==> src/rtl/spi_master_pkg.sv <==
// Shared types and helpers for the write-only SPI master.
// Provides the FSM state encoding and the counter-width helper.
package spi_master_pkg;

    typedef enum logic [1:0] {
        IDLE  = 2'd0,
        SHIFT = 2'd1,
        WAIT  = 2'd2
    } state_t;

    // Bits needed to hold 0..n-1, never less than one bit.
    function automatic int cnt_width(input int n);
        if (n > 1) begin
            return $clog2(n);
        end else begin
            return 1;
        end
    endfunction

endpackage

==> src/rtl/spi_master_o.sv <==
// Write-only SPI master: one DATA_WIDTH-bit word per request, MSB first, sclk = clk/2.
// sync_o frames the word and stays high for WAIT_CYCLES clocks before the next accept.
module spi_master_o
    import spi_master_pkg::*;
#(
    parameter int DATA_WIDTH  = 8,
    parameter int WAIT_CYCLES = 5
) (
    input  logic                  clk_i,
    input  logic                  arst_i,
    input  logic [DATA_WIDTH-1:0] data_i,
    input  logic                  wre_i,
    output logic                  rdy,
    output logic                  sdi_o,
    output logic                  sclk_o,
    output logic                  sync_o
);

    localparam int   BCW      = cnt_width(DATA_WIDTH);
    localparam int   WCW      = cnt_width(WAIT_CYCLES);
    localparam logic FAST_RDY = (WAIT_CYCLES == 0);

    state_t                  state_r, state_s;
    logic [DATA_WIDTH-1:0]   shreg_r, shreg_s;
    logic [BCW-1:0]          bit_cnt_r, bit_cnt_s;
    logic                    phase_r, phase_s;
    logic [WCW-1:0]          wait_cnt_r, wait_cnt_s;
    logic                    rdy_s, sdi_s, sclk_s, sync_s;

    // State, datapath and output registers; reset aborts any frame in progress.
    always_ff @(posedge clk_i) begin
        if (arst_i) begin
            state_r    <= IDLE;
            shreg_r    <= '0;
            bit_cnt_r  <= '0;
            phase_r    <= 1'b0;
            wait_cnt_r <= '0;
            rdy        <= 1'b1;
            sdi_o      <= 1'b0;
            sclk_o     <= 1'b1;
            sync_o     <= 1'b1;
        end else begin
            state_r    <= state_s;
            shreg_r    <= shreg_s;
            bit_cnt_r  <= bit_cnt_s;
            phase_r    <= phase_s;
            wait_cnt_r <= wait_cnt_s;
            rdy        <= rdy_s;
            sdi_o      <= sdi_s;
            sclk_o     <= sclk_s;
            sync_o     <= sync_s;
        end
    end

    // Next-state and counter logic; phase is the clk/2 divider for sclk.
    always_comb begin
        state_s    = state_r;
        shreg_s    = shreg_r;
        bit_cnt_s  = bit_cnt_r;
        phase_s    = phase_r;
        wait_cnt_s = wait_cnt_r;
        case (state_r)
            IDLE: begin
                if (wre_i) begin
                    state_s   = SHIFT;
                    shreg_s   = data_i;
                    bit_cnt_s = BCW'(DATA_WIDTH - 1);
                    phase_s   = 1'b0;
                end else begin
                    state_s   = IDLE;
                end
            end
            SHIFT: begin
                if (!phase_r) begin
                    phase_s = 1'b1;
                end else if (bit_cnt_r != '0) begin
                    bit_cnt_s = bit_cnt_r - BCW'(1);
                    phase_s   = 1'b0;
                end else begin
                    phase_s = 1'b0;
                    if (WAIT_CYCLES > 0) begin
                        wait_cnt_s = WCW'(WAIT_CYCLES - 1);
                        state_s    = WAIT;
                    end else begin
                        state_s    = IDLE;
                    end
                end
            end
            WAIT: begin
                if (wait_cnt_r == '0) begin
                    state_s = IDLE;
                end else begin
                    wait_cnt_s = wait_cnt_r - WCW'(1);
                end
            end
            default: begin
                state_s = IDLE;
            end
        endcase
    end

    // Next values of the registered pins; sdi only moves with sclk rising or at frame start.
    always_comb begin
        rdy_s  = rdy;
        sdi_s  = sdi_o;
        sclk_s = sclk_o;
        sync_s = sync_o;
        case (state_r)
            IDLE: begin
                sclk_s = 1'b1;
                if (wre_i) begin
                    rdy_s  = 1'b0;
                    sync_s = 1'b0;
                    sdi_s  = data_i[DATA_WIDTH-1];
                end else begin
                    rdy_s  = 1'b1;
                    sync_s = 1'b1;
                    sdi_s  = 1'b0;
                end
            end
            SHIFT: begin
                if (!phase_r) begin
                    sclk_s = 1'b0;
                end else begin
                    sclk_s = 1'b1;
                    if (bit_cnt_r != '0) begin
                        sdi_s = shreg_r[bit_cnt_r - BCW'(1)];
                    end else begin
                        sync_s = 1'b1;
                        sdi_s  = 1'b0;
                        rdy_s  = FAST_RDY;
                    end
                end
            end
            WAIT: begin
                sync_s = 1'b1;
                sclk_s = 1'b1;
                sdi_s  = 1'b0;
                if (wait_cnt_r == '0) begin
                    rdy_s = 1'b1;
                end else begin
                    rdy_s = 1'b0;
                end
            end
            default: begin
                rdy_s  = 1'b1;
                sync_s = 1'b1;
                sclk_s = 1'b1;
                sdi_s  = 1'b0;
            end
        endcase
    end

endmodule

==> config.mk <==
export PLATFORM = ihp-sg13g2
export DESIGN_NAME = spi_master_o
export DESIGN_NICKNAME = d
export VERILOG_FILES = /design/src/rtl/spi_master_pkg.sv /design/src/rtl/spi_master_o.sv
export SDC_FILE = /design/constraint.sdc
export NUM_CORES = 1
export LEC_CHECK = 0
export BUFFER_PORTS_ARGS = -buffer_cell sg13g2_buf_2
export CORE_AREA = 18 18 81 84
export CTS_BUF_LIST = sg13g2_buf_8
export CTS_CLUSTER_SIZE = 4
export DETAILED_ROUTE_END_ITERATION = 6
export DIE_AREA = 0 0 99 102
export PLACE_DENSITY = 0.76
export SYNTH_ARGS = -nofsm -noshare
export SYNTH_HDL_FRONTEND = slang
export SYNTH_SLANG_ARGS = --single-unit
==> constraint.sdc <==
create_clock -name clk_i -period 2.27 [get_ports clk_i]
set_input_delay 0.1135 -clock clk_i [delete_from_list [all_inputs] [get_ports clk_i]]
set_output_delay 0.1135 -clock clk_i [all_outputs]
set_load 0.005 [all_outputs]
# Yosys cells after proc, flatten, opt, wreduce, memory -nomap -nowiden
# Cells that the tools add are included.
[totals]
register_bits = 21
inputBits = 11
out_inout_bits = 4
[classes]
addsub = 2
n_lt_le_gt_ge = 1
eq_ne = 8
mux = 31
bitwise = 1
reduce_logical = 12
[ops]
columns = ["op", "n"]
rows = [
  ["3-bit 2-to-1 mux", 6],
  ["1-bit 2-to-1 mux", 14],
  ["2-bit inequality test, second input constant", 6],
  ["3-bit case mux with 2 select lines", 2],
  ["4-bit AND reduction", 2],
  ["2-bit 2-to-1 mux", 3],
  ["1-bit case mux with 2 select lines", 3],
  ["2-bit case mux with 3 select lines", 1],
  ["2-bit AND reduction", 3],
  ["3-bit by 1-bit subtractor with 3-bit output, second input constant", 2],
  ["3-bit by 4-bit < comparator with 1-bit output, second input constant", 1],
  ["2-bit nonzero test", 2],
  ["1-bit binary-select mux with 3-bit select", 1],
  ["3-bit zero test", 1],
  ["1-bit case mux with 3 select lines", 1],
  ["3-bit AND reduction", 1],
  ["3-bit nonzero test", 1],
  ["2-bit by 1-bit equality test with 1-bit output, second input constant", 1],
  ["2-bit equality test, second input constant", 1],
  ["2-bit zero test", 1],
  ["2-bit OR reduction", 1],
  ["1-bit inverter", 1],
]

# Logic depth before layout (Yosys ltp)
# Gate-level depths: netlist of run 1.
[logic_depth]
ltp_word = 6
depth_mapped = 6
ltp_nobuf = 4

# Worst setup path after synthesis of run 1
# Ideal clock, no wire load.
[synth_path]
path_kind = "register to register"
startpoint = "register state_r[0]"
endpoint = "register wait_cnt_r[0]"
setup_ns = 0.126
arrival_ns = 0.677
setup_slack_ns = 1.467
stages_incl_launch_ff = 6
path_buffers = 1
synth_period_minus_slack_ns = 0.803
path_cell_list = "dfrbpq_1 buf_8 nor2b_2 nand3_1 nand3_1 a21oi_1"
[synth_via]
elab_chain_len = 3
word_cells_on_any_way = 8
classes_between = "eq/ne (5); mux (1); reduce/logical (2)"
[synth_rtl]
columns = ["element", "line", "rtl"]
rows = [
  ["start, declared", "spi_master_o.sv:23", "state_t state_r, state_s;"],
  ["start signal, assigned", "spi_master_o.sv:43", "state_r <= state_s;"],
  ["2-bit equality test / 2-bit by 1-bit equality test with 1-bit output (equally long branches)", "spi_master_o.sv:62", "case (state_r)"],
  ["2-bit inequality test (no line) / 2-bit nonzero test (equally long branches)", "--", ""],
  ["4-bit AND reduction (no line)", "--", ""],
  ["end signal, assigned", "spi_master_o.sv:47", "wait_cnt_r <= wait_cnt_s;"],
  ["end, declared", "spi_master_o.sv:27", "logic [WCW-1:0] wait_cnt_r, wait_cnt_s;"],
]
# Several ways; a longest one is shown, not always the timed one.
# A chain may end at the register's enable or synchronous reset.

# Final worst setup path of run 1
# Same ends and word-level chain as after synthesis.

==> results of run 1 <==
[critical path, delay by kind of cell (launching register included)]
family | cells | cell delay (ns)
buffers and inverters | 1 | 0.15
AOI/OAI and AO/OA | 1 | 0.06
and+or+nand+nor | 3 | 0.49
DFF | 1 | 0.17
[state kept, by name, indices dropped and copies added (netlist names)]
signal and flops:
wait_cnt_r 3, shreg_r 7, bit_cnt_r 3, sclk_o 1
sdi_o 1, rdy 1, state_r 2, phase_r 1
sync_o 1
[layout by cell type, fill, tap and decap left out, types with 2 or more instances in the layout]
cell,instances
a21o_1,2
buf_1,6
nand2_1,19
nor2_1,7
or2_1,3
nand3b_1,4
o21ai_1,7
buf_8,5
dfrbpq_1,20
nand2b_1,8
a21oi_1,18
a221oi_1,2
buf_2,14
nor2b_1,5
tiehi,20
inv_1,5
nand3_1,3
nor3_1,4
[synthesized netlist by cell type, drive strengths merged (2+ instances only)]
cell type	n
a21o	2
a221oi	2
nand2b	8
o21ai	7
inv	5
nand3	3
nor2b	6
nor2	7
buf	6
or2	3
dfrbpq	20
nand2	19
nand3b	4
a21oi	18
nor3	5
[layer usage]
metal   up-vias  routed length, µm  GRT usage, %
Metal5        -                  0             0
Metal4        0                118             0
Metal3       19               1250          6.87
Metal2      379               1510          11.2
Metal1      469                  -             -
[cells by family (layout without fill, tap and decap cells)]
logic type	Yosys count	after routing	synth area share, %
compound gates	29	29	14.7
xor+xnor	1	1	0.758
buf+inv	11	30	6.91
flops	20	20	51.1
other cells	1	20	0.379
simple gates	57	57	26.1
[cell type report]
cell class,instances,area [µm²]
Multi-Input combinational cell,87,797
Inverter,5,27.2
Sequential cell,20,980
Fill cell,230,1770
Timing Repair Buffer,20,171
Tie cell,20,145
Clock buffer,5,118
[metrics by stage]
| stage | utilization (%) | cells | hold slack (ns) | power (mW) | cell area (µm²) |
|---|---|---|---|---|---|
| floorplan | - | 138 | 0.219 | 0.573 | 2050 |
| global placement | 52.9 | 152 | 0.283 | 0.591 | 2120 |
| detailed placement | 52.9 | 152 | 0.286 | 0.593 | 2120 |
| CTS | 55.8 | 157 | 0.136 | 0.843 | 2240 |
| global route | 55.8 | 157 | 0.147 | 0.866 | 2240 |
| finish | 55.8 | 157 | 0.142 | 0.837 | 2240 |
[final timing paths]
kind / startpoint / endpoint / slack (ns) / cells past startpoint
min: data_i[6] / shreg_r[6] / 0.14 / 3
min reg2reg: shreg_r[4] / shreg_r[4] / 0.29 / 2
max reg2reg: state_r[0] / wait_cnt_r[0] / 1.28 / 5
max: state_r[0] / wait_cnt_r[0] / 1.28 / 5
[power by group through the flow]
stage | Sequential, mW | Combinational (mW) | Clock [mW]
floorplan | 0.514 | 0.0599 | 0
global placement | 0.517 | 0.0744 | 0
detailed placement | 0.517 | 0.0759 | 0
CTS | 0.514 | 0.0762 | 0.253
global route | 0.516 | 0.0867 | 0.264
finish | 0.514 | 0.0760 | 0.247
==> impl_metrics.env, run 1 <==
export IMPL_status="finished clean"
export IMPL_fanout_violations=0
export IMPL_antenna_cells=0
export IMPL_via_count=867
export IMPL_dp_hpwl_um=2290
export IMPL_maxSlewViolCount=0
export IMPL_cp_required_ns=2.29
export IMPL_drive_gt1_share_pct=13.4
export IMPL_setup_viol=0
export IMPL_finalSetupTns_ns=0
export IMPL_p_seq_share_pct=61.4
export IMPL_startpoint_type="flip-flop"
export IMPL_dr_first_iter_drc_count=65
export IMPL_avgRoutedWirePerCell_um=18.4
export IMPL_postRouteAntennaNets=0
export IMPL_synth_top_flop_cell="dfrbpq_1"
export IMPL_rsz0062_at_grt="false"
export IMPL_internal_power_mw=0.699
export IMPL_netlist_area_um2=1920
export IMPL_slowest_delay_ns=0.21
export IMPL_globalRouteTotalUtil_pct=4.42
export IMPL_dp_slack_ns=1.29
export IMPL_routabilityCongestion=0.470
export IMPL_cts_setup_buffers=0
export IMPL_crit_top_cell="nand3_1"
export IMPL_netlist_top_cells_area="dfrbpq_1 51%, a21oi_1 8.5%, nand2_1 7.2%"
export IMPL_yosysTopAreaCell="dfrbpq_1"
export IMPL_die_h_um=102
export IMPL_crit_arrival_ns=1.01
export IMPL_clock_latency_ns=0.14
export IMPL_global_route_overflow_total=0
export IMPL_peakVddDrop_mv=2.17
export IMPL_hp_class="in -> reg"
export IMPL_first_pass_iters=4
export IMPL_path_cells="buf_1 > nor2b_2 > nand3_1 > nand3_1 > a21oi_1"
export IMPL_wl_um=2890
export IMPL_cts_resized=0
export IMPL_cp_max_fo=8
export IMPL_cts_hold_buf=0
export IMPL_start_util_pct=47.8
export IMPL_well_tap_count=0
export IMPL_hold_viol_final=0
export IMPL_synth_seq_area_share_pct=51.1
export IMPL_synth_cells=119
export IMPL_clockBufferDepth=2
export IMPL_numCtsBuffers=5
export IMPL_port_buffers=14
export IMPL_syn_to_final_growth_pct=16.8
export IMPL_swShare_pct=16.5
export IMPL_clock_sinks=20
export IMPL_yosysWarnings=1
export IMPL_period_needed_ns=0.994
export IMPL_viasPerCell=5.52
export IMPL_root_buffer="buf_8"
export IMPL_setup_slack_ns=1.28
export IMPL_synth_area_per_cell_um2=16.1
export IMPL_design_core_area_um2=4010
export IMPL_p_per_area_nw_per_um2=374
export IMPL_fin_nets=170
export IMPL_max_slew_worst_pin_slew_ns=0.302
export IMPL_die_w_um=99
export IMPL_maxCapViolations=0
export IMPL_synth_distinct_cells=24
export IMPL_ctsHtreeMaxLevel=2
export IMPL_path_class="reg -> reg"
export IMPL_leakage_nw=119
export IMPL_grt_pass1_wl_um=4740
export IMPL_max_freq_mhz=1010
export IMPL_fin_crit_sh_pct=43.8
export IMPL_num_io_pins=15
export IMPL_netlist_area_leader_share_pct=51.1
export IMPL_pwr_share_clk_pct=29.6
export IMPL_crit_slowest_cell="nor2b_2"
export IMPL_die_area_um2=10100
export IMPL_num_rows=17
export IMPL_drc=0
export IMPL_combPwrFrac_pct=9.1
export IMPL_grt_pass1_vias=880
export IMPL_cts_tree="built"
export IMPL_grt_max_degree=9
export IMPL_end_kind="flip-flop"
export IMPL_netSwitchingPower_mw=0.138
export IMPL_skew_ns=0.00108
export IMPL_ys_ff_latch=20
export IMPL_path_clk_slew_ns=0.03
export IMPL_slew_headroom_pct=87.9
export IMPL_grt_antenna_before_repair=0
No activity file was read; power rests on OpenSTA's default activity.
==> run 2, diff against run 1 <==
--- a/config.mk
+++ b/config.mk
@@ -11,7 +11,7 @@
 export CTS_CLUSTER_SIZE = 4
 export DETAILED_ROUTE_END_ITERATION = 6
 export DIE_AREA = 0 0 99 102
-export PLACE_DENSITY = 0.76
+export PLACE_DENSITY = 0.79
 export SYNTH_ARGS = -nofsm -noshare
 export SYNTH_HDL_FRONTEND = slang
 export SYNTH_SLANG_ARGS = --single-unit
==> constraint.sdc (replaced) <==
create_clock -name clk_i -period 0.9 [get_ports clk_i]
set_input_delay 0.045 -clock clk_i [delete_from_list [all_inputs] [get_ports clk_i]]
set_output_delay 0.045 -clock clk_i [all_outputs]
set_load 0.005 [all_outputs]
==> run 2 against run 1 <==
Design area up 5.0%. Combinational power rose to 3.0 times the previous value. Register-to-register slack worse by 1.2 ns. Die area unchanged. Largest cell class unchanged.
==> impl_metrics.env, run 2 (synthesis results as in run 1) <==
export IMPL_clock_latency_ns=0.14
export IMPL_multi_input_area_um2=816
export IMPL_setup_viol=0
export IMPL_wl_um=3030
export IMPL_ctsHtreeMaxLevel=2
export IMPL_slowest_delay_ns=0.21
export IMPL_fanout_violations=0
export IMPL_path_cells="nor2b_2 > buf_1 > buf_1 > nand2b_1 > nand3b_1 > a21oi_1"
export IMPL_viasPerCell=5.33
export IMPL_die_w_um=99
export IMPL_worst_path_buf_inv=2
export IMPL_dp_hpwl_um=2340
export IMPL_grt_pass1_wl_um=5010
export IMPL_use_metal2_pct=12.2
export IMPL_maxCapViolations=0
export IMPL_die_area_um2=10100
export IMPL_end_kind="flip-flop"
export IMPL_leakage_nw=113
export IMPL_grt_antenna_before_repair=0
export IMPL_hp_class="in -> reg"
export IMPL_postRouteAntennaNets=0
export IMPL_largestRegisters="shreg_r x7, bit_cnt_r x3, wait_cnt_r x3"
export IMPL_finalPower_mw=2.13
export IMPL_drc=0
export IMPL_die_h_um=102
export IMPL_crit_family="simple AND/OR/NAND/NOR gates"
export IMPL_most_common_layout_cells="20 x tiehi, 19 x nand2_1, 18 x a21oi_1, 17 x dfrbpq_1, 16 x buf_2"
export IMPL_status="finished clean"
export IMPL_metal3_usage_pct=6.80
export IMPL_setup_slack_ns=0.0340
export IMPL_globalRouteTotalUtil_pct=4.62
export IMPL_root_buffer="buf_8"
export IMPL_numCtsBuffers=5
export IMPL_num_io_pins=15
export IMPL_rsz0062_at_grt="true"
export IMPL_period_needed_ns=0.866
export IMPL_largest_reg_flops=7
export IMPL_nFillCells=230
export IMPL_globalRoute_busiestLayer="Metal2"
export IMPL_max_slew_worst_pin_slew_ns=0.248
export IMPL_regMostFlops="shreg_r"
export IMPL_crit_top_cell="buf_1"
export IMPL_well_tap_count=0
export IMPL_clockBufferDepth=2
export IMPL_path_class="reg -> reg"
export IMPL_seqCellArea_um2=985
export IMPL_port_buffers=14
export IMPL_syn_to_final_growth_pct=22.6
export IMPL_slew_headroom_pct=90.1
export IMPL_cp_max_fo=8
export IMPL_startpoint_type="flip-flop"
export IMPL_cts_hold_buf=0
export IMPL_avgRoutedWirePerCell_um=18.3
export IMPL_crit_slowest_cell="dfrbpq_2"
export IMPL_dr_first_iter_drc_count=108
export IMPL_peakVddDrop_mv=3.58
export IMPL_via_count=884
export IMPL_global_route_overflow_total=0
export IMPL_fin_nets=179
export IMPL_design_core_area_um2=4010
export IMPL_cts_tree="built"
export IMPL_cp_required_ns=0.91
export IMPL_grt_max_degree=9
export IMPL_layout_commonest_cell="tiehi"
export IMPL_antenna_cells=0
export IMPL_fin_crit_sh_pct=96.2
export IMPL_start_util_pct=47.8
export IMPL_crit_arrival_ns=0.88
export IMPL_maxSlewViolCount=0
export IMPL_p_per_area_nw_per_um2=908
export IMPL_grt_pass1_vias=893
export IMPL_skew_ns=0.000896
export IMPL_clock_sinks=20
export IMPL_routabilityCongestion=0.471
export IMPL_dp_slack_ns=-0.00652
export IMPL_max_freq_mhz=1150
export IMPL_first_pass_iters=4
export IMPL_path_clk_slew_ns=0.02
export IMPL_hold_viol_final=0
export IMPL_num_rows=17
export IMPL_gr_usage_metal4_pct=0
export IMPL_drive_gt1_share_pct=18.7
run 2: stage by stage:
step / setup TNS [ns] / cell area, µm² / utilization [%] / std cells / hold WS (ns)
final: 0 / 2350 / 58.6 / 166 / 0.0787
after global routing: -0.0559 / 2350 / 58.6 / 166 / 0.0769
after CTS: 0 / 2300 / 57.3 / 163 / 0.0717
after detailed placement: -0.00652 / 2160 / 54.0 / 156 / 0.219
after global placement: 0 / 2160 / 54.0 / 156 / 0.217
after floorplan: 0 / 2050 / - / 138 / 0.151
run 2: where the power goes:
part / internal, mW / switching [mW]
clock: 0.408 / 0.201
combinational: 0.111 / 0.120
sequential: 1.27 / 0.0256
total: 1.79 / 0.346
run 2: final cells by class:
class / instances / area share (%)
flip-flops and latches: 20 / 41.9
multi-input cells: 87 / 34.7
repair buffers: 29 / 10.9
tie cells: 20 / 6.18
clock buffers: 5 / 5.02
inverters: 5 / 1.24
run 2: final timing paths:
check	from	end	slack (ns)	depth (start not counted)
min	data_i[0]	shreg_r[0]	0.08	3
min reg2reg	shreg_r[6]	shreg_r[6]	0.30	2
max reg2reg	state_r[0]	bit_cnt_r[1]	0.03	6
max	state_r[0]	bit_cnt_r[1]	0.03	6
run 2: tightest hold or removal path, delay by kind of cell:
kind | cells | cell delay [ns]
compound gates | 1 | 0.05
buf+inv | 1 | 0.06
simple gates | 1 | 0.03
run 2: what timing repair did:
action	in CTS	in global routing
resized for setup	0	9
setup buffers	2	3
endpoints found under the setup margin	1	17
pin swaps	0	7
run 2: routing by layer:
metal	share of wire, %	routed length (µm)
Metal4	2.5	76
Metal5	0	0
Metal3	40	1220
Metal2	57	1730
==> run 3, diff against run 2 <==
--- a/config.mk
+++ b/config.mk
@@ -5,7 +5,7 @@
 export SDC_FILE = /design/constraint.sdc
 export NUM_CORES = 1
 export LEC_CHECK = 0
-export BUFFER_PORTS_ARGS = -buffer_cell sg13g2_buf_2
+export BUFFER_PORTS_ARGS = -buffer_cell sg13g2_buf_4
 export CORE_AREA = 18 18 81 84
 export CTS_BUF_LIST = sg13g2_buf_8
 export CTS_CLUSTER_SIZE = 4
==> run 3 against run 2 <==
Sequential cell count did not move. Count of clock-buffer cells in the layout unchanged. Die area unchanged. Routed wire length grew 7.2%. Final cell count grew 0.60%. Clock skew increased by 0.00074 ns.
==> impl_metrics.env, run 3 (synthesis results as in run 1) <==
export IMPL_dp_cells=157
export IMPL_startpoint_type="flip-flop"
export IMPL_reg2reg_from="state_r[0]"
export IMPL_numCtsBuffers=5
export IMPL_max_slew_worst_pin_slew_ns=0.231
export IMPL_grt_pass1_vias=873
export IMPL_well_tap_count=0
export IMPL_grt_max_degree=9
export IMPL_hp_class="in -> reg"
export IMPL_worstHoldStart="arst_i"
export IMPL_clockBufferDepth=2
export IMPL_num_rows=17
export IMPL_die_area_um2=10100
export IMPL_design_core_area_um2=4010
export IMPL_grt_antenna_before_repair=0
export IMPL_globalRouteTotalUtil_pct=4.96
export IMPL_largestRegisters="shreg_r x7, bit_cnt_r x3, wait_cnt_r x3"
export IMPL_path_cells="nor2b_1 > a221oi_1 > a21oi_1 > nor3_2"
export IMPL_skew_ns=0.00163
export IMPL_min_path_cells=2
export IMPL_avgRoutedWirePerCell_um=19.5
export IMPL_worstHoldEndpoint="wait_cnt_r[2]"
export IMPL_routabilityCongestion=0.472
export IMPL_fanout_violations=0
export IMPL_cts_tree="built"
export IMPL_start_util_pct=47.8
export IMPL_p_per_area_nw_per_um2=889
export IMPL_die_w_um=99
export IMPL_viasPerCell=5.68
export IMPL_worst_path_buf_inv=0
export IMPL_maxCapViolations=0
export IMPL_antenna_cells=0
export IMPL_period_needed_ns=0.879
export IMPL_end_kind="flip-flop"
export IMPL_slew_headroom_pct=90.8
export IMPL_path_class="reg -> reg"
export IMPL_path_clk_slew_ns=0.03
export IMPL_peakVddDrop_mv=7.63
export IMPL_cp_required_ns=0.91
export IMPL_clock_latency_ns=0.14
export IMPL_die_h_um=102
export IMPL_first_pass_iters=4
export IMPL_rsz0062_at_grt="true"
export IMPL_most_common_layout_cells="20 x tiehi, 19 x nand2_1, 17 x dfrbpq_1, 16 x a21oi_1, 15 x buf_4"
export IMPL_fin_util_pct=61.3
export IMPL_dr_first_iter_drc_count=71
export IMPL_final_cells=167
export IMPL_leakage_nw=111
export IMPL_drive_gt1_share_pct=21.0
export IMPL_syn_to_final_growth_pct=28.2
export IMPL_fin_nets=180
export IMPL_fin_crit_sh_pct=97.6
export IMPL_crit_family="compound AO/OA/AOI/OAI gates"
export IMPL_largest_reg_flops=7
export IMPL_crit_arrival_ns=0.89
export IMPL_hold_viol_final=0
export IMPL_clock_sinks=20
export IMPL_num_io_pins=15
export IMPL_grt_pass1_wl_um=5320
export IMPL_rr_worst_depth=4
export IMPL_reg2reg_to="bit_cnt_r[0]"
export IMPL_postRouteAntennaNets=0
export IMPL_dpl_cell_area_um2=2250
export IMPL_drc=0
export IMPL_wl_um=3250
export IMPL_ctsHtreeMaxLevel=2
export IMPL_setup_viol=0
export IMPL_slowest_delay_ns=0.23
export IMPL_crit_slowest_cell="a221oi_1"
export IMPL_max_freq_mhz=1140
export IMPL_global_route_overflow_total=0
export IMPL_r2r_setup_slack_ns=0.02
export IMPL_status="finished clean"
export IMPL_regMostFlops="shreg_r"
export IMPL_root_buffer="buf_8"
export IMPL_cp_depth=4
export IMPL_via_count=949
export IMPL_fin_area_um2=2460
export IMPL_dp_hpwl_um=2540
export IMPL_port_buffers=14
export IMPL_layout_commonest_cell="tiehi"
export IMPL_maxSlewViolCount=0
export IMPL_cp_max_fo=8
-- run 3: cell types whose count changed in the layout (fill, tap and decap cells not counted), sizes merged --
cell,delta
buf,+1
-- run 3: per-stage QoR --
step           worst slack [ns]  TNS, ns  total power [mW]  hold WS, ns
6_report                 0.0213        0              2.18       0.0677
5_1_grt                 -0.0226  -0.0457              2.27       0.0660
4_1_cts                0.000377        0              2.18       0.0589
3_5_place_dp            -0.0265  -0.0265              1.53        0.211
3_3_place_gp             0.0523        0              1.53        0.206
2_1_floorplan            0.0970        0              1.45        0.151
-- run 3: worst max-delay path by stage --
stage                          endpoint         start
final                      bit_cnt_r[0]    state_r[0]
after global routing       bit_cnt_r[1]    state_r[0]
after CTS                  bit_cnt_r[0]  bit_cnt_r[2]
after detailed placement   bit_cnt_r[0]    state_r[0]
after global placement           sync_o  bit_cnt_r[0]
after floorplan           wait_cnt_r[0]    state_r[0]
-- run 3: routing by layer --
layer	track usage, %	wire [µm]	vias to the layer above
Metal1	-	-	494
Metal2	13.5	1810	427
Metal3	6.99	1290	28
Metal4	0	155	0
Metal5	0	0	-
-- run 3: final cells by class --
| type | count | area (µm²) |
|---|---|---|
| timing repair buffer | 30 | 347 |
| sequential | 20 | 985 |
| tie | 20 | 145 |
| clock buffer | 5 | 118 |
| multi-input combinational | 87 | 835 |
| inverter | 5 | 27.2 |
| fill | 215 | 1550 |
-- run 3: report_power, final --
group / total, mW / switching (mW) / internal (mW)
sequential: 1.30 / 0.0282 / 1.27
combinational: 0.261 / 0.127 / 0.134
clock: 0.625 / 0.217 / 0.408
total: 2.18 / 0.372 / 1.81
-- run 3: what timing repair did --
action                     CTS  global route
setup endpoints to repair    2            11
gates cloned                 0             0
setup buffers                0             5
gates resized for setup      2             8
pin swaps                    1             6
hold buffers                 0             0
